## src/rtl/branch_predictor_pkg.sv

```systemverilog
// Shared constants for the IF-stage next-PC predictor: counter encodings,
// prediction policy codes and default geometry.
package branch_predictor_pkg;

    localparam int WORD_SIZE_DEF      = 16;
    localparam int BTB_INDEX_BITS_DEF = 4;

    localparam int PM_NOT_TAKEN = 0;
    localparam int PM_BTB_HIT   = 1;
    localparam int PM_TWO_BIT   = 2;

    typedef enum logic [1:0] {
        CTR_SNT = 2'b00,
        CTR_WNT = 2'b01,
        CTR_WT  = 2'b10,
        CTR_ST  = 2'b11
    } ctr_e;

endpackage

```

## src/rtl/bp_sat_counter.sv

```systemverilog
// 2-bit saturating counter next-state function with a force-to-strongly-taken
// override; purely combinational.
module bp_sat_counter
    import branch_predictor_pkg::*;
(
    input  ctr_e ctr_i,
    input  logic inc_i,
    input  logic dec_i,
    input  logic force_set_i,
    output ctr_e ctr_o
);

    // NOTE: default assigned first so no path through the block leaves ctr_o
    // unassigned, which would otherwise infer a latch.
    always_comb begin
        ctr_o = ctr_i;
        if (force_set_i) begin
            ctr_o = CTR_ST;
        end else if (inc_i && (ctr_i != CTR_ST)) begin
            ctr_o = ctr_e'(ctr_i + 2'd1);
        end else if (dec_i && (ctr_i != CTR_SNT)) begin
            ctr_o = ctr_e'(ctr_i - 2'd1);
        end
    end

endmodule

```

## src/rtl/branch_predictor.sv

```systemverilog
// Direct-mapped BTB with per-entry 2-bit counters: zero-latency next-PC lookup,
// training from ID-stage resolution, mispredict flag and branch statistics.
module branch_predictor
    import branch_predictor_pkg::*;
#(
    parameter int WORD_SIZE      = WORD_SIZE_DEF,
    parameter int BTB_INDEX_BITS = BTB_INDEX_BITS_DEF,
    parameter int PREDICT_MODE   = PM_TWO_BIT
) (
    input  logic                 clk,
    input  logic                 reset_n,
    input  logic [WORD_SIZE-1:0] if_pc,
    output logic [WORD_SIZE-1:0] predicted_pc,
    output logic                 predict_taken,
    input  logic                 update_en,
    input  logic [WORD_SIZE-1:0] update_pc,
    input  logic                 update_is_jump,
    input  logic                 update_taken,
    input  logic [WORD_SIZE-1:0] update_target,
    input  logic [WORD_SIZE-1:0] update_pred_pc,
    output logic                 mispredict,
    output logic [WORD_SIZE-1:0] num_branch,
    output logic [WORD_SIZE-1:0] num_branch_miss
);

    localparam int ENTRIES = 1 << BTB_INDEX_BITS;
    localparam int TAG_W   = WORD_SIZE - BTB_INDEX_BITS;

    logic                 valid_q  [ENTRIES];
    ctr_e                 ctr_q    [ENTRIES];
    logic [TAG_W-1:0]     tag_q    [ENTRIES];
    logic [WORD_SIZE-1:0] target_q [ENTRIES];

    logic [WORD_SIZE-1:0] num_branch_q, num_branch_d;
    logic [WORD_SIZE-1:0] num_miss_q, num_miss_d;

    // Lookup
    logic [BTB_INDEX_BITS-1:0] if_idx;
    logic [TAG_W-1:0]          if_tag;
    logic                      hit;

    assign if_idx = if_pc[BTB_INDEX_BITS-1:0];
    assign if_tag = if_pc[WORD_SIZE-1:BTB_INDEX_BITS];
    assign hit    = valid_q[if_idx] && (tag_q[if_idx] == if_tag);

    always_comb begin
        predict_taken = 1'b0;
        case (PREDICT_MODE)
            PM_BTB_HIT: predict_taken = hit;
            PM_TWO_BIT: predict_taken = hit && ctr_q[if_idx][1];
            default:    predict_taken = 1'b0;
        endcase
    end

    assign predicted_pc = predict_taken ? target_q[if_idx] : if_pc + WORD_SIZE'(1);

    // Resolution and training
    logic [BTB_INDEX_BITS-1:0] upd_idx;
    logic [TAG_W-1:0]          upd_tag;
    logic                      upd_hit;
    logic                      upd_taken_eff;
    logic [WORD_SIZE-1:0]      actual_next_pc;
    ctr_e                      ctr_cur;
    ctr_e                      ctr_next;

    assign upd_idx        = update_pc[BTB_INDEX_BITS-1:0];
    assign upd_tag        = update_pc[WORD_SIZE-1:BTB_INDEX_BITS];
    assign upd_hit        = valid_q[upd_idx] && (tag_q[upd_idx] == upd_tag);
    assign upd_taken_eff  = update_taken || update_is_jump;
    assign actual_next_pc = update_taken ? update_target : update_pc + WORD_SIZE'(1);
    assign mispredict     = update_en && (actual_next_pc != update_pred_pc);

    // A fresh allocation is modelled as an increment from WNT, landing on WT.
    assign ctr_cur = upd_hit ? ctr_q[upd_idx] : CTR_WNT;

    bp_sat_counter u_sat_counter (
        .ctr_i       (ctr_cur),
        .inc_i       (update_taken),
        .dec_i       (!update_taken),
        .force_set_i (update_is_jump),
        .ctr_o       (ctr_next)
    );

    // NOTE: state updates use non-blocking assignments so every register
    // samples pre-edge values, matching the flop behaviour in synthesis.
    always_ff @(posedge clk) begin
        if (!reset_n) begin
            for (int i = 0; i < ENTRIES; i++) begin
                valid_q[i] <= 1'b0;
                ctr_q[i]   <= CTR_WNT;
            end
        end else if (update_en) begin
            if (upd_taken_eff) begin
                valid_q[upd_idx] <= 1'b1;
                ctr_q[upd_idx]   <= ctr_next;
            end else if (upd_hit) begin
                ctr_q[upd_idx]   <= ctr_next;
            end
        end
    end

    // NOTE: tag and target arrays carry no reset; the cleared valid bits make
    // their contents irrelevant and keep them mappable onto plain RAM.
    always_ff @(posedge clk) begin
        if (reset_n && update_en && upd_taken_eff) begin
            tag_q[upd_idx]    <= upd_tag;
            target_q[upd_idx] <= update_target;
        end
    end

    // Statistics
    always_comb begin
        num_branch_d = num_branch_q;
        num_miss_d   = num_miss_q;
        if (update_en) begin
            num_branch_d = num_branch_q + WORD_SIZE'(1);
        end
        if (mispredict) begin
            num_miss_d = num_miss_q + WORD_SIZE'(1);
        end
    end

    always_ff @(posedge clk) begin
        if (!reset_n) begin
            num_branch_q <= '0;
            num_miss_q   <= '0;
        end else begin
            num_branch_q <= num_branch_d;
            num_miss_q   <= num_miss_d;
        end
    end

    assign num_branch      = num_branch_q;
    assign num_branch_miss = num_miss_q;

endmodule

```

## config.mk

```make
export PLATFORM = ihp-sg13g2
export DESIGN_NAME = branch_predictor
export DESIGN_NICKNAME = d
export VERILOG_FILES = /design/src/rtl/branch_predictor_pkg.sv /design/src/rtl/bp_sat_counter.sv /design/src/rtl/branch_predictor.sv
export SDC_FILE = /design/constraint.sdc
export NUM_CORES = 1
export LEC_CHECK = 0
export ABC_AREA = 1
export BUFFER_PORTS_ARGS = -buffer_cell sg13g2_buf_2
export CAP_MARGIN = 20
export CORE_ASPECT_RATIO = 0.75
export CORE_MARGIN = 20
export CORE_UTILIZATION = 55
export CTS_CLUSTER_SIZE = 6
export DETAILED_ROUTE_END_ITERATION = 10
export PLACE_DENSITY_LB_ADDON = 0.3
export SYNTH_ARGS = -nofsm -noshare
export SYNTH_HDL_FRONTEND = slang
export SYNTH_SLANG_ARGS = --single-unit
```

## constraint.sdc

```tcl
create_clock -name clk -period 3.11 [get_ports clk]
set_input_delay 0.4665 -clock clk [delete_from_list [all_inputs] [get_ports clk]]
set_output_delay 0.4665 -clock clk [all_outputs]
set_load 0.005 [all_outputs]
```

==> qor.yml, run 1 <==
outcome:
  status: "finished, violations left"
  violations: "max-fanout violations"
synthesis:
  yosys_warnings: 1
  ys_ff_latch: 528
  synth_common_cells: "nand2_1 (720), dfrbpq_1 (528), o21ai_1 (499), a22oi_1 (282), nand3_1 (255)"
  synth_cell_type_count: 33
  ys_seq_area_share_pct: 53.42
  ys.flop_type: "dfrbpq_1"
  syn_area_um2: 48430
  yosysMostFrequentCell: "nand2_1"
  avgSynthCellArea_um2: 15.41
  netlist.area_leader.share_pct: 53.42
  synth_area_leaders: "dfrbpq_1 (53%), nand2_1 (11%), o21ai_1 (9.3%)"
  syn_inst: 3144
  yosysTopAreaCell: "dfrbpq_1"
routing:
  metal3WireLength_mm: 56.18
  ant_nets: 0
  wirelength_mm: 122.9
  drt-metal2-wl_mm: 56.05
  wl_metal4_mm: 10.09
  drc: 0
  dr.pass1.iters: 8
  wire_per_inst_um: 30.41
  drt-initial-drc-count: 2062
  vias: 25580
  viasPerCell: 6.329
min_path:
  hp-class: "reg2reg"
  holdPathStages: 1
  worstHoldStart: "num_branch[15]"
timing:
  finalCriticalPeriod_ns: 2.928
  max-slew-margin-rel_pct: 82.77
  finalSetupViolCount: 0
  tns_ns: 0
  report.final.slew_viol_count: 0
  rsz0062_at_grt: "false"
  hold_viol_final: 0
  tightest_slew_ns: 0.4319
  fin_ws_ns: 0.1822
  whs_ns: 0.2836
  fin_skew_ns: 0.008289
  finalCritPeriodShare_pct: 94.14
  drv_fanout: 1
  fmax_mhz: 341.6
critical_path:
  start_kind: "primary input"
  cp_cell_sequence: "buf_2 -> nand2_2 -> inv_1 -> buf_1 -> buf_1 -> a21oi_1 -> nand3_1 -> nand3_1 -> nand2_1 -> xnor2_1 -> inv_1 -> nand4_1 -> nor4_1 -> nand2_2 -> buf_4 -> buf_1 -> o21ai_1 -> buf_2"
  critPathMaxFanout: 8
  required_ns: 2.64
  path_class: "in2out"
  slowest_delay_ns: 0.23
  crit_arrival_ns: 2.46
  r2r-start: "num_branch_miss[0]"
  worst-r2r-cell-count: 17
  slowest_stage: "buf_1"
  cpMostUsedCell: "buf_1"
  cp-end-kind: "output pin"
  startpoint: "if_pc[1]"
placed_design:
  gp_congestion: 0.5496
  io_buffers: 118
  placed_cell_area_um2: 54290
  place_ws_ns: 0.08421
  dpl.hpwl_mm: 93.71
flow_run:
  drv_cap: 0
die:
  die_h_um: 297.0
  initial_core_util_pct: 55.88
  rows: 67
  ios: 119
  taps: 0
  fp.dieW_um: 382.7
  die-area_um2: 113600
  core_um2: 86680
clock_tree:
  holdBufCountCts: 0
  clk_path_buf_depth: 3
  cts.htree.levels: 4
  clkTransAtPathRegs_ns: 0.02
  cts_tree: "built"
  cts_root_buf: "buf_16"
  clkLatencyLatePin_ns: 0.34
  cts_sinks: 528
  numCtsBuffers: 105
global_route:
  overflow: 0
  grt_usage_pct: 13.75
  grt_start_max_net_pins: 17
  grt_antenna_before_repair: 0
  first_global_vias: 24900
  grt_pass1_wl_mm: 183.5
finish:
  drive_gt1_share_pct: 9.030
  antenna_cells: 0
  final_area_um2: 59500
  syn_to_final_growth_pct: 22.86
  post-route-util_pct: 68.65
  nets: 4105
pwr:
  leakagePower_nw: 2064
  ir_drop_uv: 8384
  power.density_nw_per_um2: 337.9
## routing by layer
layer,global-route usage (%),up-vias,share of wire (%)
Metal2,31.83,11690,46
Metal5,0.07739,-,0.48
Metal1,-,12500,-
Metal3,22.96,1347,46
Metal4,1.058,51,8.2
## cell families (layout without fill, tap and decap cells)
kind of cell / count (synthesis) / count (layout) / synth area share, %
simple gates: 1262 / 1262 / 20.84
compound gates: 921 / 921 / 18.37
flops: 528 / 528 / 53.42
buf+inv: 400 / 771 / 6.400
xor+xnor: 32 / 32 / 0.9592
other cells: 1 / 528 / 0.01499
## critical path, delay by kind of cell
family / cells / cell delay [ns]
buffers and inverters: 8 / 0.97
and+or+nand+nor: 7 / 0.72
AOI/OAI and AO/OA: 2 / 0.22
xor gates and xnor gates: 1 / 0.07
## path summary, 6_finish.rpt
kind	slack, ns	to
worst max-delay path	0.18	predicted_pc[11]
worst min register to register	0.28	num_branch[15]
worst max register to register	0.97	num_branch_miss[15]
worst min-delay path	0.28	num_branch[15]
## power breakdown
group / total (W) / switching [W] / internal, W
combinational: 0.00155 / 0.000970 / 0.000578
sequential: 0.0110 / 0.000465 / 0.0105
clock: 0.00760 / 0.00234 / 0.00526
total: 0.0201 / 0.00378 / 0.0163
## through the flow
stage          power, W  instances
2_1_floorplan   0.01188       3671
4_1_cts         0.02002       4040
3_3_place_gp    0.01240       3927
5_1_grt         0.02059       4042
6_report        0.02011       4042
3_5_place_dp    0.01247       3927
## repair_timing
action | 4_1_cts | 5_1_grt
setup endpoints to repair | 0 | 17
gates resized for setup | 0 | 15
setup buffers | 0 | 2
## state kept, by name, summed over array words and instances, names as in the netlist
register	flops
valid_q	16
num_branch_miss	16
target_q	256
num_branch	16
tag_q	192
ctr_q	32
## cell type report
cell class                      count  area [um^2]
Sequential cell                   528        25870
Tie cell                          528         3832
Clock buffer                      113         5126
Multi-Input combinational cell   2215        19510
Timing Repair Buffer              536         4491
Inverter                          122        682.2
Fill cell                        4168        27170
## cells in the final DEF (no fill, tap or decap), drive strengths merged, types with 16 or more instances in the layout
cell,count
a22oi,282
nand4,16
tiehi,528
nand2,741
nand2b,21
and2,19
dfrbpq,528
xnor2,31
buf,649
o21ai,499
a21oi,132
nand3,255
nor2b,29
nor3,44
nor2,123
inv,122
(Power assumes the default switching activity.)
==> run 2, diff against run 1 <==
==> constraint.sdc (replaced) <==
create_clock -name clk -period 3.7 [get_ports clk]
set_input_delay 0.555 -clock clk [delete_from_list [all_inputs] [get_ports clk]]
set_output_delay 0.555 -clock clk [all_outputs]
set_load 0.005 [all_outputs]
==> run 2 against run 1 <==
Compared with the run above:
- the flow still finishes with violations (max-fanout violations)
- final cell count shrank 0.49%
- non-clock buffer count fell by 20
- total power decreased by 16%
- register-to-register slack gained 0.56 ns
- largest power group unchanged
==> qor.yml, run 2 (synthesis gave the netlist of run 1 again) <==
global_route:
  overflow: 0
  grt_pass1_wl_mm: 180.2
  grtUsagemetal3_pct: 22.32
  grt_start_max_net_pins: 17
  first_global_vias: 24700
  grt_usage_pct: 13.54
  busiest_layer: "Metal2"
  gr-usage-metal2_pct: 31.51
  grt_antenna_before_repair: 0
  use_metal4_pct: 1.257
finish:
  top_regs: "target_q (256), tag_q (192), ctr_q (32)"
  largest_register_ffs: 256
  final_common_cell: "nand2_1"
  nets: 4085
  drive_gt1_share_pct: 7.708
  nFillCells: 4108
  seq_area_um2: 25870
  layout_common_cells: "nand2_1 (720), dfrbpq_1 (528), tiehi (528), o21ai_1 (499), buf_1 (361)"
  regMostFlops: "target_q"
  antenna_cells: 0
  syn_to_final_growth_pct: 21.93
  multi_input_area_um2: 19460
  instances_no_fill: 4022
timing:
  fmax_mhz: 293.8
  fin_ws_ns: 0.2960
  tightest_slew_ns: 0.5927
  fin_skew_ns: 0.01097
  report.final.slew_viol_count: 0
  rsz0062_at_grt: "false"
  max-slew-margin-rel_pct: 76.36
  drv_fanout: 1
  hold_viol_final: 0
  tns_ns: 0
  finalSetupViolCount: 0
  finalCriticalPeriod_ns: 3.404
  finalCritPeriodShare_pct: 92.00
clock_tree:
  cts_root_buf: "buf_16"
  numCtsBuffers: 105
  cts.htree.levels: 4
  holdBufCountCts: 0
  clkTransAtPathRegs_ns: 0.02
  cts_tree: "built"
  cts_sinks: 528
  clkLatencyLatePin_ns: 0.34
  cts_resized: 0
  clk_path_buf_depth: 3
critical_path:
  crit_arrival_ns: 2.85
  required_ns: 3.14
  worstReg2RegEnd: "ctr_q[0][0]"
  path_class: "in2out"
  path_buf_inv: 9
  regToRegSetupSlack_ns: 1.53
  r2r-start: "tag_q[14][4]"
  cpMostUsedCell: "buf_2"
  worst-r2r-cell-count: 16
  slowest_delay_ns: 0.25
  start_kind: "primary input"
  startpoint: "if_pc[1]"
  setup.worst_path.end: "predicted_pc[11]"
  critPathMaxFanout: 8
  cp_cell_sequence: "buf_2 -> inv_1 -> nor2_1 -> buf_8 -> buf_2 -> buf_2 -> buf_1 -> a22oi_1 -> nand3_1 -> nand3_1 -> nand3_1 -> nand4_1 -> nor4_1 -> nand2_1 -> buf_1 -> buf_1 -> nand3b_1 -> o21ai_1 -> buf_2"
  crit_family: "buffers and inverters"
  cp-end-kind: "output pin"
  slowest_stage: "nor2_1"
  cp_num_cells: 19
routing:
  vias: 25250
  ant_nets: 0
  drt-initial-drc-count: 2116
  wire_per_inst_um: 30.19
  wirelength_mm: 121.4
  dr.pass1.iters: 5
  viasPerCell: 6.278
  drc: 0
pwr:
  power.density_nw_per_um2: 285.1
  ir_drop_uv: 7256
  p_clk_share_pct: 37.7
  switchingPower_w: 0.003125
  pwr-share-comb_pct: 7.6
  sequentialPowerShare_pct: 54.7
  leakagePower_nw: 2096
  p_int_w: 0.01371
  switching_share_pct: 18.56
placed_design:
  dpl.hpwl_mm: 92.59
  io_buffers: 118
  place_ws_ns: 0.1205
  dp.cells: 3907
  gp_congestion: 0.5473
outcome:
  violations: "max-fanout violations"
  status: "finished, violations left"
die:
  die-area_um2: 113600
  core_um2: 86680
  rows: 67
  die_h_um: 297.0
  initial_core_util_pct: 55.88
  ios: 119
  fp.dieW_um: 382.7
  taps: 0
flow_run:
  drv_cap: 0
min_path:
  hp-class: "reg2reg"
run 2: cell count changes in the layout (fill, tap and decap cells not counted), sizes merged:
cell,previous run,this run
buf,649,629
run 2: stage by stage:
step,area [um^2],total power (W),util [%],hold slack (ns)
6_report,59050,0.01684,68.13,0.2842
5_1_grt,59050,0.01725,68.13,0.2935
4_1_cts,59030,0.01678,68.11,0.2886
3_5_place_dp,53910,0.01046,62.19,0.2786
3_3_place_gp,53910,0.01040,62.19,0.2769
2_1_floorplan,52260,0.009984,-,0.2680
run 2: how the worst min path moves through the flow:
stage | start | to | cells after the start
4_1_cts | target_q[14][9] | target_q[14][9] | 2
3_3_place_gp | target_q[1][2] | target_q[1][2] | 2
6_report | num_branch[15] | num_branch[15] | 1
5_1_grt | target_q[15][9] | target_q[15][9] | 2
2_1_floorplan | target_q[10][13] | target_q[10][13] | 2
3_5_place_dp | num_branch[15] | num_branch[15] | 1
run 2: power groups by stage:
stage                     logic (W)  clock network [W]  registers (W)
final                       0.00128            0.00635        0.00920
after global routing        0.00142            0.00657        0.00926
after CTS                   0.00124            0.00635        0.00919
after detailed placement    0.00123                  0        0.00924
after global placement      0.00118                  0        0.00922
after floorplan            0.000891                  0        0.00909
run 2: area by class of cell:
cell class / count / area share, %
clock buffers: 113 / 8.680
inverters: 122 / 1.155
tie cells: 528 / 6.489
repair buffers: 516 / 6.919
multi-input cells: 2215 / 32.96
flip-flops and latches: 528 / 43.80
run 2: what timing repair did:
action,4_1_cts,5_1_grt
setup endpoints to repair,0,1
hold endpoints to repair,0,0
setup buffers,0,2
run 2: per-layer routing:
layer	wire, um	vias to the layer above
Metal2	56420	11480
Metal4	9932	46
Metal3	54640	1277
Metal1	-	12450
Metal5	427	-
